### src/rtl/ram_pkg.sv
// Shared definitions for the March C- BIST controller.
//   state_t          - controller FSM states
//   E0..E5           - march element indices
//   ELEM_* tables    - per-element direction, expected read background and
//                      write background, indexed by element number
package ram_pkg;

    typedef enum logic [2:0] {
        StIdle,
        StWr0,
        StRdA,
        StWrB,
        StRdOnly,
        StRdLast,
        StDone
    } state_t;

    localparam logic [2:0] E0 = 3'd0;
    localparam logic [2:0] E1 = 3'd1;
    localparam logic [2:0] E2 = 3'd2;
    localparam logic [2:0] E3 = 3'd3;
    localparam logic [2:0] E4 = 3'd4;
    localparam logic [2:0] E5 = 3'd5;

    // Bit e of each table describes element e (1 = ascending / all-ones).
    localparam logic [7:0] ELEM_ASCENDING  = 8'b0000_0111;
    localparam logic [7:0] ELEM_READ_ONES  = 8'b0001_0100;
    localparam logic [7:0] ELEM_WRITE_ONES = 8'b0000_1010;

endpackage

### src/rtl/march_addr_gen.sv
// Up/down address counter for the march sequence.
//   clk, rst    - clock, asynchronous active-high reset
//   load_zero   - load address 0 (highest priority)
//   load_max    - load address N-1
//   step        - advance one address in the selected direction
//   ascending   - counting direction
//   addr        - current address (registered)
//   terminal    - current address is the last one for this direction
module march_addr_gen #(
    parameter int unsigned ADDR_WIDTH = 4
) (
    input  logic                  clk,
    input  logic                  rst,
    input  logic                  load_zero,
    input  logic                  load_max,
    input  logic                  step,
    input  logic                  ascending,
    output logic [ADDR_WIDTH-1:0] addr,
    output logic                  terminal
);

    localparam logic [ADDR_WIDTH-1:0] ADDR_MAX = '1;

    logic [ADDR_WIDTH-1:0] addr_q;

    assign terminal = ascending ? (addr_q == ADDR_MAX) : (addr_q == '0);
    assign addr     = addr_q;

    // Stepping stops at the terminal address so the counter never wraps.
    always_ff @(posedge clk or posedge rst) begin
        if (rst) begin
            addr_q <= '0;
        end else if (load_zero) begin
            addr_q <= '0;
        end else if (load_max) begin
            addr_q <= ADDR_MAX;
        end else if (step && !terminal) begin
            addr_q <= ascending ? addr_q + 1'b1 : addr_q - 1'b1;
        end
    end

endmodule

### src/rtl/ram_march_bist.sv
// March C- built-in self-test controller for a synchronous single-port RAM.
//   clk, rst       - clock (shared with the RAM), asynchronous active-high reset
//   start          - one-cycle request to begin a run (ignored while busy)
//   ram_we/addr/wdata - registered RAM controls
//   ram_rdata      - RAM registered read data (one-cycle latency)
//   busy, done     - run in progress / run finished
//   pass           - valid with done, 1 = no mismatch
//   fail_elem/addr/data - diagnostics of the first mismatch
module ram_march_bist
    import ram_pkg::*;
#(
    parameter int unsigned DATA_WIDTH = 8,
    parameter int unsigned ADDR_WIDTH = 4
) (
    input  logic                  clk,
    input  logic                  rst,
    input  logic                  start,
    output logic                  ram_we,
    output logic [ADDR_WIDTH-1:0] ram_addr,
    output logic [DATA_WIDTH-1:0] ram_wdata,
    input  logic [DATA_WIDTH-1:0] ram_rdata,
    output logic                  busy,
    output logic                  done,
    output logic                  pass,
    output logic [2:0]            fail_elem,
    output logic [ADDR_WIDTH-1:0] fail_addr,
    output logic [DATA_WIDTH-1:0] fail_data
);

    state_t                state_q, state_d;
    logic [2:0]            elem_q, elem_d;
    logic                  ram_we_q, ram_we_d;
    logic [DATA_WIDTH-1:0] ram_wdata_q, ram_wdata_d;
    logic [ADDR_WIDTH-1:0] rd_addr_q;
    logic                  rd_valid_q;
    logic                  pass_q;
    logic [2:0]            fail_elem_q;
    logic [ADDR_WIDTH-1:0] fail_addr_q;
    logic [DATA_WIDTH-1:0] fail_data_q;

    logic load_zero, load_max, step, addr_terminal;
    logic start_accept, cmp_en, mismatch;

    march_addr_gen #(
        .ADDR_WIDTH(ADDR_WIDTH)
    ) u_addr_gen (
        .clk      (clk),
        .rst      (rst),
        .load_zero(load_zero),
        .load_max (load_max),
        .step     (step),
        .ascending(ELEM_ASCENDING[elem_q]),
        .addr     (ram_addr),
        .terminal (addr_terminal)
    );

    assign start_accept = start && (state_q == StIdle || state_q == StDone);
    // In RD_ONLY the first cycle has no returned data yet.
    assign cmp_en   = (state_q == StWrB) || (state_q == StRdLast) ||
                      (state_q == StRdOnly && rd_valid_q);
    assign mismatch = cmp_en && (ram_rdata != {DATA_WIDTH{ELEM_READ_ONES[elem_q]}});

    always_ff @(posedge clk or posedge rst) begin
        if (rst) begin
            state_q <= StIdle;
        end else begin
            state_q <= state_d;
        end
    end

    always_comb begin
        state_d   = state_q;
        elem_d    = elem_q;
        load_zero = 1'b0;
        load_max  = 1'b0;
        step      = 1'b0;
        unique case (state_q)
            StIdle, StDone: begin
                if (start_accept) begin
                    state_d   = StWr0;
                    elem_d    = E0;
                    load_zero = 1'b1;
                end
            end
            StWr0: begin
                if (addr_terminal) begin
                    state_d   = StRdA;
                    elem_d    = E1;
                    load_zero = 1'b1;
                end else begin
                    step = 1'b1;
                end
            end
            StRdA: state_d = StWrB;
            StWrB: begin
                if (mismatch) begin
                    state_d = StDone;
                end else if (!addr_terminal) begin
                    state_d = StRdA;
                    step    = 1'b1;
                end else begin
                    state_d = StRdA;
                    unique case (elem_q)
                        E1: begin elem_d = E2; load_zero = 1'b1; end
                        E2: begin elem_d = E3; load_max  = 1'b1; end
                        E3: begin elem_d = E4; load_max  = 1'b1; end
                        default: begin
                            elem_d   = E5;
                            load_max = 1'b1;
                            state_d  = StRdOnly;
                        end
                    endcase
                end
            end
            StRdOnly: begin
                if (mismatch) begin
                    state_d = StDone;
                end else if (addr_terminal) begin
                    state_d = StRdLast;
                end else begin
                    step = 1'b1;
                end
            end
            StRdLast: state_d = StDone;
            default:  state_d = StIdle;
        endcase
    end

    always_comb begin
        ram_we_d    = (state_d == StWr0) || (state_d == StWrB);
        ram_wdata_d = ram_we_d ? {DATA_WIDTH{ELEM_WRITE_ONES[elem_d]}} : '0;
        busy        = (state_q != StIdle) && (state_q != StDone);
        done        = (state_q == StDone);
        // The write slot paired with a failing read is cancelled so the faulty
        // word is left untouched for post-mortem inspection.
        ram_we      = ram_we_q && !mismatch;
    end

    always_ff @(posedge clk or posedge rst) begin
        if (rst) begin
            elem_q      <= E0;
            ram_we_q    <= 1'b0;
            ram_wdata_q <= '0;
            rd_addr_q   <= '0;
            rd_valid_q  <= 1'b0;
            pass_q      <= 1'b0;
            fail_elem_q <= '0;
            fail_addr_q <= '0;
            fail_data_q <= '0;
        end else begin
            elem_q      <= elem_d;
            ram_we_q    <= ram_we_d;
            ram_wdata_q <= ram_wdata_d;
            rd_addr_q   <= ram_addr;
            rd_valid_q  <= (state_q == StRdOnly);
            if (start_accept) begin
                pass_q      <= 1'b0;
                fail_elem_q <= '0;
                fail_addr_q <= '0;
                fail_data_q <= '0;
            end else if (mismatch) begin
                fail_elem_q <= elem_q;
                fail_addr_q <= rd_addr_q;
                fail_data_q <= ram_rdata;
            end else if (state_q == StRdLast) begin
                pass_q <= 1'b1;
            end
        end
    end

    assign ram_wdata = ram_wdata_q;
    assign pass      = pass_q;
    assign fail_elem = fail_elem_q;
    assign fail_addr = fail_addr_q;
    assign fail_data = fail_data_q;

endmodule

### config.mk
export PLATFORM = ihp-sg13g2
export DESIGN_NAME = ram_march_bist
export DESIGN_NICKNAME = d
export VERILOG_FILES = /design/src/rtl/ram_pkg.sv /design/src/rtl/march_addr_gen.sv /design/src/rtl/ram_march_bist.sv
export SDC_FILE = /design/constraint.sdc
export NUM_CORES = 1
export LEC_CHECK = 0
export ABC_AREA = 1
export BUFFER_PORTS_ARGS = -buffer_cell sg13g2_buf_2
export CAP_MARGIN = 25
export CELL_PAD_IN_SITES_DETAIL_PLACEMENT = 0
export CELL_PAD_IN_SITES_GLOBAL_PLACEMENT = 1
export CORE_ASPECT_RATIO = 2
export CORE_MARGIN = 22
export CORE_UTILIZATION = 30
export CTS_CLUSTER_DIAMETER = 120
export DETAILED_ROUTE_END_ITERATION = 8
export PLACE_DENSITY = 0.72
export SLEW_MARGIN = 20
export SYNTH_ARGS = -nofsm -noshare
export SYNTH_HDL_FRONTEND = slang
export SYNTH_SLANG_ARGS = --single-unit
### constraint.sdc
create_clock -name clk -period 2.2 [get_ports clk]
set_clock_uncertainty 0.1 [all_clocks]
set_input_delay 0.22 -clock clk [delete_from_list [all_inputs] [get_ports clk]]
set_output_delay 0.22 -clock clk [all_outputs]
set_load 0.03 [all_outputs]
Yosys cells after proc, flatten, opt, wreduce, memory -nomap -nowiden --
Memory sizes are Yosys's and may differ from the RTL's. Cells that the tools add are included.
Storage, ports and cells: word-level logic and storage cells 100, input port bits 11, register bits 40, latch bits 0, output and inout bits 31, memory bits (writable) 0, memories 3, bits in read-only memories 24
Memory list:
- (name not given) | words 8, width 1, rd ports 1, clocked after memory_dff 0, wr ports 0, line ram_march_bist.sv:131 | ram_wdata_d = ram_we_d ? {DATA_WIDTH{ELEM_WRITE_ONES[elem_d]}} : '0;
- (name not given) | words 8, width 1, rd ports 1, clocked after memory_dff 0, wr ports 0, line ram_march_bist.sv:61 | assign mismatch = cmp_en && (ram_rdata != {DATA_WIDTH{ELEM_READ_ONES[elem_q]}});
- (name not given) | words 8, width 1, rd ports 1, clocked after memory_dff 0, wr ports 0, line ram_march_bist.sv:52 | .ascending(ELEM_ASCENDING[elem_q]),
Cells by class: add/sub/neg operators 2, shifts and indexed selects 0, bitwise operators 0, order comparisons 2, equal/unequal tests 15, $mul 0, mux-type cells 45, divide/modulo/power cells 0, reduce and logical (&&, ||, !) cells 22
Operator list (number):
- 2-to-1 mux 3 bit | 13
- 2-to-1 mux 4 bit | 6
- 2-to-1 mux 8 bit | 3
- 2-to-1 mux 1 bit | 18
- case mux 3 bit (3 select lines) | 2
- case mux 3 bit (6 select lines) | 1
- == test 3 x 2 -> 1 bit (second input constant) | 5
- == test 3 x 1 -> 1 bit (second input constant) | 3
- == test 3 bit (second input constant) | 3
- less-than comparator 3 x 4 -> 1 bit (second input constant) | 2
- inequality test 8 bit | 1
- logical AND 1 bit | 6
- nonzero test 3 bit | 2
- adder 4 x 1 -> 4 bit (second input constant) | 1
- == test 4 bit (second input constant) | 1
- zero test 4 bit | 1
- logical OR 1 bit | 4
- nonzero test 2 bit | 2
- OR reduction 2 bit | 2
- subtractor 4 x 1 -> 4 bit (second input constant) | 1
- zero test 3 bit | 1
- inequality test 3 bit (second input constant) | 1
- case mux 1 bit (3 select lines) | 1
- OR reduction 3 bit | 1
- other kinds (4) | 5

Longest topological paths before layout --
Gate-level depths: netlist of run 1.
depth in word-level cells 10, gate-level depth with buffers 12, depth with buffers taken out 12

By module --
From an unflattened synthesis of run 1, not the netlist that was laid out.
Second synthesis, totals: cells, all modules 233, area total of the unflattened synthesis 3258.7 um^2
By module, submodules not included:
- ram_march_bist | area each 2670.8 um^2, seq. area each 1420.7 um^2, cells an instance 182, instances 1
- march_addr_gen | area each 587.9 um^2, seq. area each 196.0 um^2, cells an instance 51, instances 1

Worst setup path after synthesis of run 1 --
OpenSTA, ideal clock, no wires.
kind register to output, start point register state_q[2], end point output ram_we, buffers on the path 1, data arrival time 1.054 ns, data required time 1.880 ns, stages on the path, launching flop included 10, slack 0.826 ns, path through dfrbpq_1 -> inv_2 -> nand2_2 -> nor2_2 -> nor2_1 -> nand2_1 -> nand3_1 -> inv_1 -> buf_1 -> nor2b_1
On the way: word-level cells in the longest chain between the ends 6, elaborated cells between the ends (all ways) 9, classes of those cells eq/ne (3); reduce/logical (6)
Ends and longest elaborated chain:
- from (decl) | line ram_march_bist.sv:30 | state_t state_q, state_d;
- from (signal assigned) | line ram_march_bist.sv:65 | state_q <= StIdle;
- from (signal assigned) | line ram_march_bist.sv:67 | state_q <= state_d;
- == test 3 x 2 -> 1 bit, or another cell as far along | line ram_march_bist.sv:59 | assign cmp_en = (state_q == StWrB) || (state_q == StRdLast) ||
- logical OR 1 bit / logical AND 1 bit (equally long branches) | line ram_march_bist.sv:59, ram_march_bist.sv:60
- logical OR 1 bit (*) | line ram_march_bist.sv:59
- logical AND 1 bit (*) | line ram_march_bist.sv:61
- zero test 1 bit (*) | line ram_march_bist.sv:136 | ram_we = ram_we_q && !mismatch;
- logical AND 1 bit (*) | line ram_march_bist.sv:136
- to (decl) | line ram_march_bist.sv:18 | output logic ram_we,
Every way passes the cells marked *; elsewhere a longest branch is shown, timed or not.

Worst setup path after layout of run 1 --
start point register state_q[2], end point register u_addr_gen.addr_q[3], in the netlist u_addr_gen.addr[3]
On the way: word-level cells in the longest chain between the ends 8, elaborated cells between the ends (all ways) 25, classes of those cells eq/ne (5); mux (9); reduce/logical (11)
Ends and longest elaborated chain:
- == test 3 x 2 -> 1 bit, or another cell as far along | line ram_march_bist.sv:59, ram_march_bist.sv:77
- logical OR 1 bit / logical AND 1 bit (equally long branches) | line ram_march_bist.sv:59, ram_march_bist.sv:60
- logical OR 1 bit | line ram_march_bist.sv:59
- logical AND 1 bit | line ram_march_bist.sv:61
- 2-to-1 mux 1 bit | line ram_march_bist.sv:96 | if (mismatch) begin
- case mux 1 bit (2 select lines) / 2-to-1 mux 1 bit (equally long branches) | line ram_march_bist.sv:77 | unique case (state_q)
- logical AND 1 bit / 2-to-1 mux 4 bit (equally long branches) | line march_addr_gen.sv:37, march_addr_gen.sv:35
- nonzero test 3 bit (no line) / 2-to-1 mux 4 bit (equally long branches)
- to (signal assigned) | line march_addr_gen.sv:38 | addr_q <= ascending ? addr_q + 1'b1 : addr_q - 1'b1;
- to (decl) | line march_addr_gen.sv:24 | logic [ADDR_WIDTH-1:0] addr_q;
Parallel ways exist; a longest one is shown, timed or not. A chain may end at the register's enable or synchronous reset.

==> impl_metrics.env, run 1 <==
export IMPL_nets=296
export IMPL_synth_seq_cells=33
export IMPL_yosysTopAreaCell="dfrbpq_1"
export IMPL_grt_usage_pct=4.78
export IMPL_clockBufferDepth=2
export IMPL_crit_path_start_kind="flop"
export IMPL_routed_wl_mm=7.26
export IMPL_finalHoldViolCount=0
export IMPL_worstPathRequired_ns=2.12
export IMPL_die_area_mm2=0.0221
export IMPL_synth_xor_area_share_pct=1.37
export IMPL_htreeDepth=3
export IMPL_drcViolationCount=0
export IMPL_antenna_cells=0
export IMPL_crit_path_top_delay_cell="nand4_1"
export IMPL_yosys_warnings=1
export IMPL_initial_core_util_pct=30.5
export IMPL_path_class="flop to flop"
export IMPL_cts_setup_buffers=0
export IMPL_grt_antenna_before_repair=0
export IMPL_dpl_instance_area_mm2=0.00354
export IMPL_grt_overflow_total=0
export IMPL_synth_simple_area_share_pct=27.0
export IMPL_place_inst=274
export IMPL_rsz0062_at_grt="false"
export IMPL_worstPathMaxFanout=8
export IMPL_die_h_um=189
export IMPL_gp_congestion=0.504
export IMPL_avgSynthCellArea_um2=13.6
export IMPL_wl_per_cell_um=25.0
export IMPL_hold_class="primary input to flop"
export IMPL_ys_seq_area_share_pct=50.9
export IMPL_crit_top_cell="nand3_1"
export IMPL_numCtsBuffers=9
export IMPL_critPathTopFamily="simple AND/OR/NAND/NOR gates"
export IMPL_arrival_ns=1.59
export IMPL_tns_ns=0
export IMPL_die_x_um=117
export IMPL_fillCellCount=690
export IMPL_portBuffers=41
export IMPL_synth_comb_area_leader="simple AND/OR/NAND/NOR gates"
export IMPL_power_leakage_nw=429
export IMPL_final_instance_count_excl_fill=290
export IMPL_clock_latency_ns=0.17
export IMPL_slew_violations=0
export IMPL_synth_compound_area_share_pct=10.5
export IMPL_area_growth_pct=19.5
export IMPL_max_clock_freq_ghz=0.600
export IMPL_grt_pass1_vias=1576
export IMPL_final_area_mm2=0.00379
export IMPL_total_power_mw=2.49
export IMPL_coreArea_mm2=0.0104
export IMPL_ir_drop_mv=3.13
export IMPL_grt_pass1_wl_mm=11.1
export IMPL_cp_cell_sequence="inv_2 -> nand2_2 -> nor2_2 -> nor2_1 -> nand2_1 -> nand3_1 -> buf_1 -> nand3_1 -> nand4_1 -> o21ai_1"
export IMPL_power_density_mw_per_mm2=656
export IMPL_grt_max_degree=9
export IMPL_synth_cells=233
export IMPL_tightestPinTransition_ns=0.238
export IMPL_synth_mux_area_share_pct=0.571
export IMPL_finalWorstPathRequiredPeriod_ns=1.67
export IMPL_maxCapViolCount=0
export IMPL_fp_row_count=38
export IMPL_io_pins=42
export IMPL_synthesis_area_mm2=0.00318
export IMPL_clk_pin_slew_worst_paths_ns=0.03
export IMPL_cts_sinks=33
export IMPL_status="finished clean"
export IMPL_avgViaCountPerCell=5.82
export IMPL_dr_pass1_iters=4
export IMPL_drive_above_1_share_pct=18.6
export IMPL_syn_nets=244
export IMPL_synth_top_area_share_pct=50.9
export IMPL_first_iter_violations=125
export IMPL_cts_tree="built"
export IMPL_taps=0
export IMPL_slew_headroom_pct=90.5
export IMPL_hpwlAfterDp_mm=5.94
export IMPL_slowest_delay_ns=0.24
export IMPL_vias=1689
export IMPL_antenna_left=0
export IMPL_synth_distinct_cells=20
export IMPL_ctsResizeCount=0
export IMPL_cp_num_buf_inv=2
export IMPL_synth_area_top_cells="dfrbpq_1 (51%), nand2_1 (14%), inv_1 (7.0%), o21ai_1 (6.9%), nand3_1 (4.6%)"
export IMPL_drv_fanout=0
export IMPL_clockRootBuffer="buf_8"
export IMPL_setup_violations=0
export IMPL_cts_hold_buf=0
export IMPL_holdWs_ns=0.130
export IMPL_endpoint_kind="flop"
export IMPL_period_share_pct=75.7
[worst paths after layout]
kind / start / to / slack [ns] / cells past startpoint
setup / recovery: state_q[2] / u_addr_gen.addr[3] / 0.53 / 10
hold / removal: ram_rdata[6] / fail_data[6] / 0.13 / 3
setup reg to reg: state_q[2] / u_addr_gen.addr[3] / 0.53 / 10
hold reg to reg: u_addr_gen.addr[3] / rd_addr_q[3] / 0.15 / 0
max in group asynchronous: rst / ram_we_q / 1.20 / 4
min in group asynchronous: rst / rd_addr_q[2] / 0.26 / 2
[stage by stage]
| stage | utilization, % | worst slack (ns) |
|---|---|---|
| after global routing | 36.4 | 0.380 |
| final | 36.4 | 0.534 |
| after global placement | 34.0 | 0.587 |
| after CTS | 36.4 | 0.541 |
| after floorplan | - | 0.826 |
| after detailed placement | 34.0 | 0.555 |
[logic make-up (layout without fill, tap and decap cells)]
family,count (synthesis),count (layout)
buffers and inverters,52,109
XOR/XNOR,3,3
AO/OA/AOI/OAI,36,36
multiplexers,1,1
flip-flops,33,33
AND/OR/NAND/NOR,108,108
[state kept, by name (all words and copies together) (netlist names)]
| name | cells |
|---|---|
| elem_q | 3 |
| fail_addr | 4 |
| fail_data | 8 |
| fail_elem | 3 |
| pass | 1 |
| ram_wdata | 1 |
| ram_we_q | 1 |
| rd_addr_q | 4 |
| rd_valid_q | 1 |
| state_q | 3 |
| u_addr_gen.addr | 4 |
[worst reg2reg max path: stages (launching register included)]
cell and delay (ns):
dfrbpq_1 0.22, inv_2 0.06, nand2_2 0.07, nor2_2 0.16, nor2_1 0.07, nand2_1 0.04, nand3_1 0.16, buf_1 0.15
nand3_1 0.10, nand4_1 0.24, o21ai_1 0.15
[power by group]
group | internal [mW] | switching, mW
Combinational | 0.262 | 0.559
Sequential | 1.09 | 0.0855
Clock | 0.309 | 0.178
[synth_stat cells]
cell type and count:
nand2_1 62, inv_1 41, dfrbpq_1 33, o21ai_1 24, nand3_1 16, nor2_1 15, a21oi_1 9, buf_1 8
nand4_1 4, a22oi_1 3, nor2b_1 3, nor3_1 3, xnor2_1 3, buf_2 2, nand2b_1 2, inv_2 1
mux2_1 1, nand2_2 1, nor2_2 1, nor3_2 1
[placed cells by master, fill, tap and decap left out, drive strengths merged, types with 4 or more instances in the layout]
master  instances
buf            60
nand2          63
a21oi           9
nor3            4
inv            49
dfrbpq         33
nand3          16
nor2           16
nand4           4
o21ai          24
[metal layers]
layer,up-vias,routed length (um),part of all wire [%],track usage [%]
Metal1,871,-,-,-
Metal2,765,4700,65,15.5
Metal3,51,2250,31,5.03
Metal4,2,279,3.8,0.0431
Metal5,-,19,0.26,0
[final cells by class]
class	instances	area (um2)	share of cell area, %
clock buffers	9	212	5.60
clock inverters	7	38.1	1.00
inverters	42	230	6.07
multi-input cells	148	1250	33.0
flip-flops and latches	33	1620	42.6
repair buffers	51	445	11.7
Power figures use the tool's default switching activity.
==> run 2: changes to the inputs <==
ABC_AREA = 0   (was 1)
PLACE_DENSITY = 0.71   (was 0.72)
clock period = 1.7 ns   (was 2.2 ns; I/O delays follow)
==> run 2 against run 1 <==
Against the previous run:
- global-route usage shrank 0.31 points
- highest routed layer is now Metal4
- final cell count shrank 7.2%
- power grew 33%
- worst setup slack lost 0.37 ns
- sequential share of layout area shrank 0.88 points
- sequential power grew 31%
- largest cell class unchanged
- worst hold slack lost 0.043 ns
- critical path depth shrank 3
- wire length shrank 3.3%
- count of clock-buffer cells in the layout is the same
- clock power grew 29%
==> impl_metrics.env, run 2 <==
export IMPL_numCtsBuffers=9
export IMPL_cts_sinks=33
export IMPL_slew_headroom_pct=89.3
export IMPL_cts_setup_buffers=0
export IMPL_drive_above_1_share_pct=22.3
export IMPL_fp_row_count=39
export IMPL_yosysMostFrequentCell="dfrbpq_1"
export IMPL_vias=1619
export IMPL_endpoint_kind="flop"
export IMPL_synth_common_cells="dfrbpq_1 (33), o21ai_1 (31), inv_1 (24)"
export IMPL_first_iter_violations=133
export IMPL_tightestPinTransition_ns=0.268
export IMPL_grt_overflow_total=0
export IMPL_clock_latency_ns=0.17
export IMPL_startpoint="elem_q[2]"
export IMPL_portBuffers=41
export IMPL_dpl_instance_area_mm2=0.00362
export IMPL_avgViaCountPerCell=6.02
export IMPL_yosys_warnings=1
export IMPL_drcViolationCount=0
export IMPL_final_instance_count_excl_fill=269
export IMPL_grt_usage_pct=4.48
export IMPL_syn_nets=222
export IMPL_final_common_cell="buf_2"
export IMPL_cts_tree="built"
export IMPL_htreeDepth=3
export IMPL_cts_hold_buf=0
export IMPL_grt_pass1_vias=1510
export IMPL_tns_ns=0
export IMPL_die_area_mm2=0.0228
export IMPL_finalWorstPathRequiredPeriod_ns=1.54
export IMPL_final_cell_mix="buf_2 (45), dfrbpq_1 (33), inv_1 (31), o21ai_1 (31), nand3_1 (23)"
export IMPL_wl_per_cell_um=26.1
export IMPL_finalHoldViolCount=0
export IMPL_die_h_um=193
export IMPL_yosysTopAreaCell="dfrbpq_1"
export IMPL_hold_start="ram_rdata[2]"
export IMPL_dr_pass1_iters=4
export IMPL_ys_seq_area_share_pct=48.8
export IMPL_antenna_left=0
export IMPL_r2r_start="elem_q[2]"
export IMPL_synthesis_area_mm2=0.00331
export IMPL_clockRootBuffer="buf_8"
export IMPL_synthFlopType="dfrbpq_1"
export IMPL_max_clock_freq_ghz=0.650
export IMPL_routed_wl_mm=7.01
export IMPL_power_density_mw_per_mm2=856
export IMPL_grt_pass1_wl_mm=10.6
export IMPL_worstPathMaxFanout=7
export IMPL_taps=0
export IMPL_avgSynthCellArea_um2=15.7
export IMPL_synth_top_area_share_pct=48.8
export IMPL_path_class="flop to flop"
export IMPL_maxCapViolCount=0
export IMPL_grt_antenna_before_repair=0
export IMPL_initial_core_util_pct=30.4
export IMPL_crit_path_start_kind="flop"
export IMPL_nets=275
export IMPL_clockBufferDepth=2
export IMPL_antenna_cells=0
export IMPL_grt_max_degree=9
export IMPL_largest_reg_flops=8
export IMPL_power_leakage_nw=453
export IMPL_synth_seq_cells=33
export IMPL_io_pins=42
export IMPL_ir_drop_mv=3.88
export IMPL_synth_cells=211
export IMPL_period_share_pct=90.5
export IMPL_gp_congestion=0.511
export IMPL_holdPathStages=3
export IMPL_rsz0062_at_grt="false"
export IMPL_arrival_ns=1.49
export IMPL_place_inst=253
export IMPL_clk_pin_slew_worst_paths_ns=0.03
export IMPL_synth_area_top_cells="dfrbpq_1 (49%), o21ai_1 (8.5%), nand3_1 (6.3%), inv_1 (3.9%), nand2_1 (2.6%)"
export IMPL_setup_violations=0
export IMPL_r2r_cells=7
export IMPL_coreArea_mm2=0.0109
export IMPL_area_growth_pct=17.1
export IMPL_slew_violations=0
export IMPL_hold_class="primary input to flop"
export IMPL_ctsResizeCount=0
export IMPL_drv_fanout=0
export IMPL_status="finished clean"
export IMPL_worstPathRequired_ns=1.65
export IMPL_die_x_um=118
export IMPL_final_area_mm2=0.00387
export IMPL_synth_distinct_cells=33
export IMPL_hpwlAfterDp_mm=5.63
[run 2: cell count changes in the layout (fill, tap and decap cells not counted), moves of 6 or more]
cell	delta
inv_1	-17
buf_1	+6
o21ai_1	+7
nand3_1	+7
and2_1	+6
nand2_1	-50
[run 2: worst paths after layout]
| kind | end | slack (ns) |
|---|---|---|
| max in group asynchronous | rd_addr_q[1] | 0.78 |
| min in group asynchronous | fail_elem[0] | 0.30 |
| hold / removal | fail_data[2] | 0.09 |
| setup / recovery | u_addr_gen.addr[0] | 0.16 |
| hold reg to reg | rd_addr_q[3] | 0.17 |
| setup reg to reg | u_addr_gen.addr[0] | 0.16 |
[run 2: worst max-delay path, stage by stage, from the launching register on]
cell and delay (ns):
dfrbpq_1 0.28, xnor2_1 0.14, or2_1 0.13, a221oi_1 0.13
buf_2 0.16, o21ai_1 0.15, a221oi_1 0.19, mux2_1 0.12
[run 2: routing by layer]
| layer | GRT usage (%) | wire length, um |
|---|---|---|
| Metal5 | 0 | 0 |
| Metal2 | 14.7 | 4680 |
| Metal3 | 4.62 | 2280 |
| Metal4 | 0 | 56 |
[run 2: area by class of cell]
class | instances | area, um2
fill | 728 | 7020
sequential | 33 | 1620
multi-input combinational | 135 | 1350
timing repair buffer | 61 | 524
clock buffer | 9 | 212
inverter | 24 | 131
clock inverter | 7 | 38.1
[run 2: through the flow]
stage	setup slack (ns)	total power, mW	hold WS [ns]	utilization (%)
final	0.161	3.32	0.0872	35.5
after global routing	0.0373	3.49	0.0770	35.5
after CTS	0.182	3.34	0.0760	35.5
after detailed placement	0.185	2.71	0.160	33.3
after global placement	0.166	2.69	0.161	33.3
after floorplan	0.348	2.40	0.167	-
[run 2: kinds of logic (layout without fill, tap and decap cells)]
family / count (synthesis) / in the layout / synth area share, %
buf+inv: 43 / 101 / 10.3
simple gates: 80 / 80 / 22.4
xor+xnor: 4 / 4 / 1.75
mux: 4 / 4 / 2.25
compound gates: 47 / 47 / 14.5
flops: 33 / 33 / 48.8
[run 2: where the power goes]
group / internal, mW / switching (mW)
Combinational: 0.425 / 0.725
Clock: 0.400 / 0.229
Sequential: 1.42 / 0.114
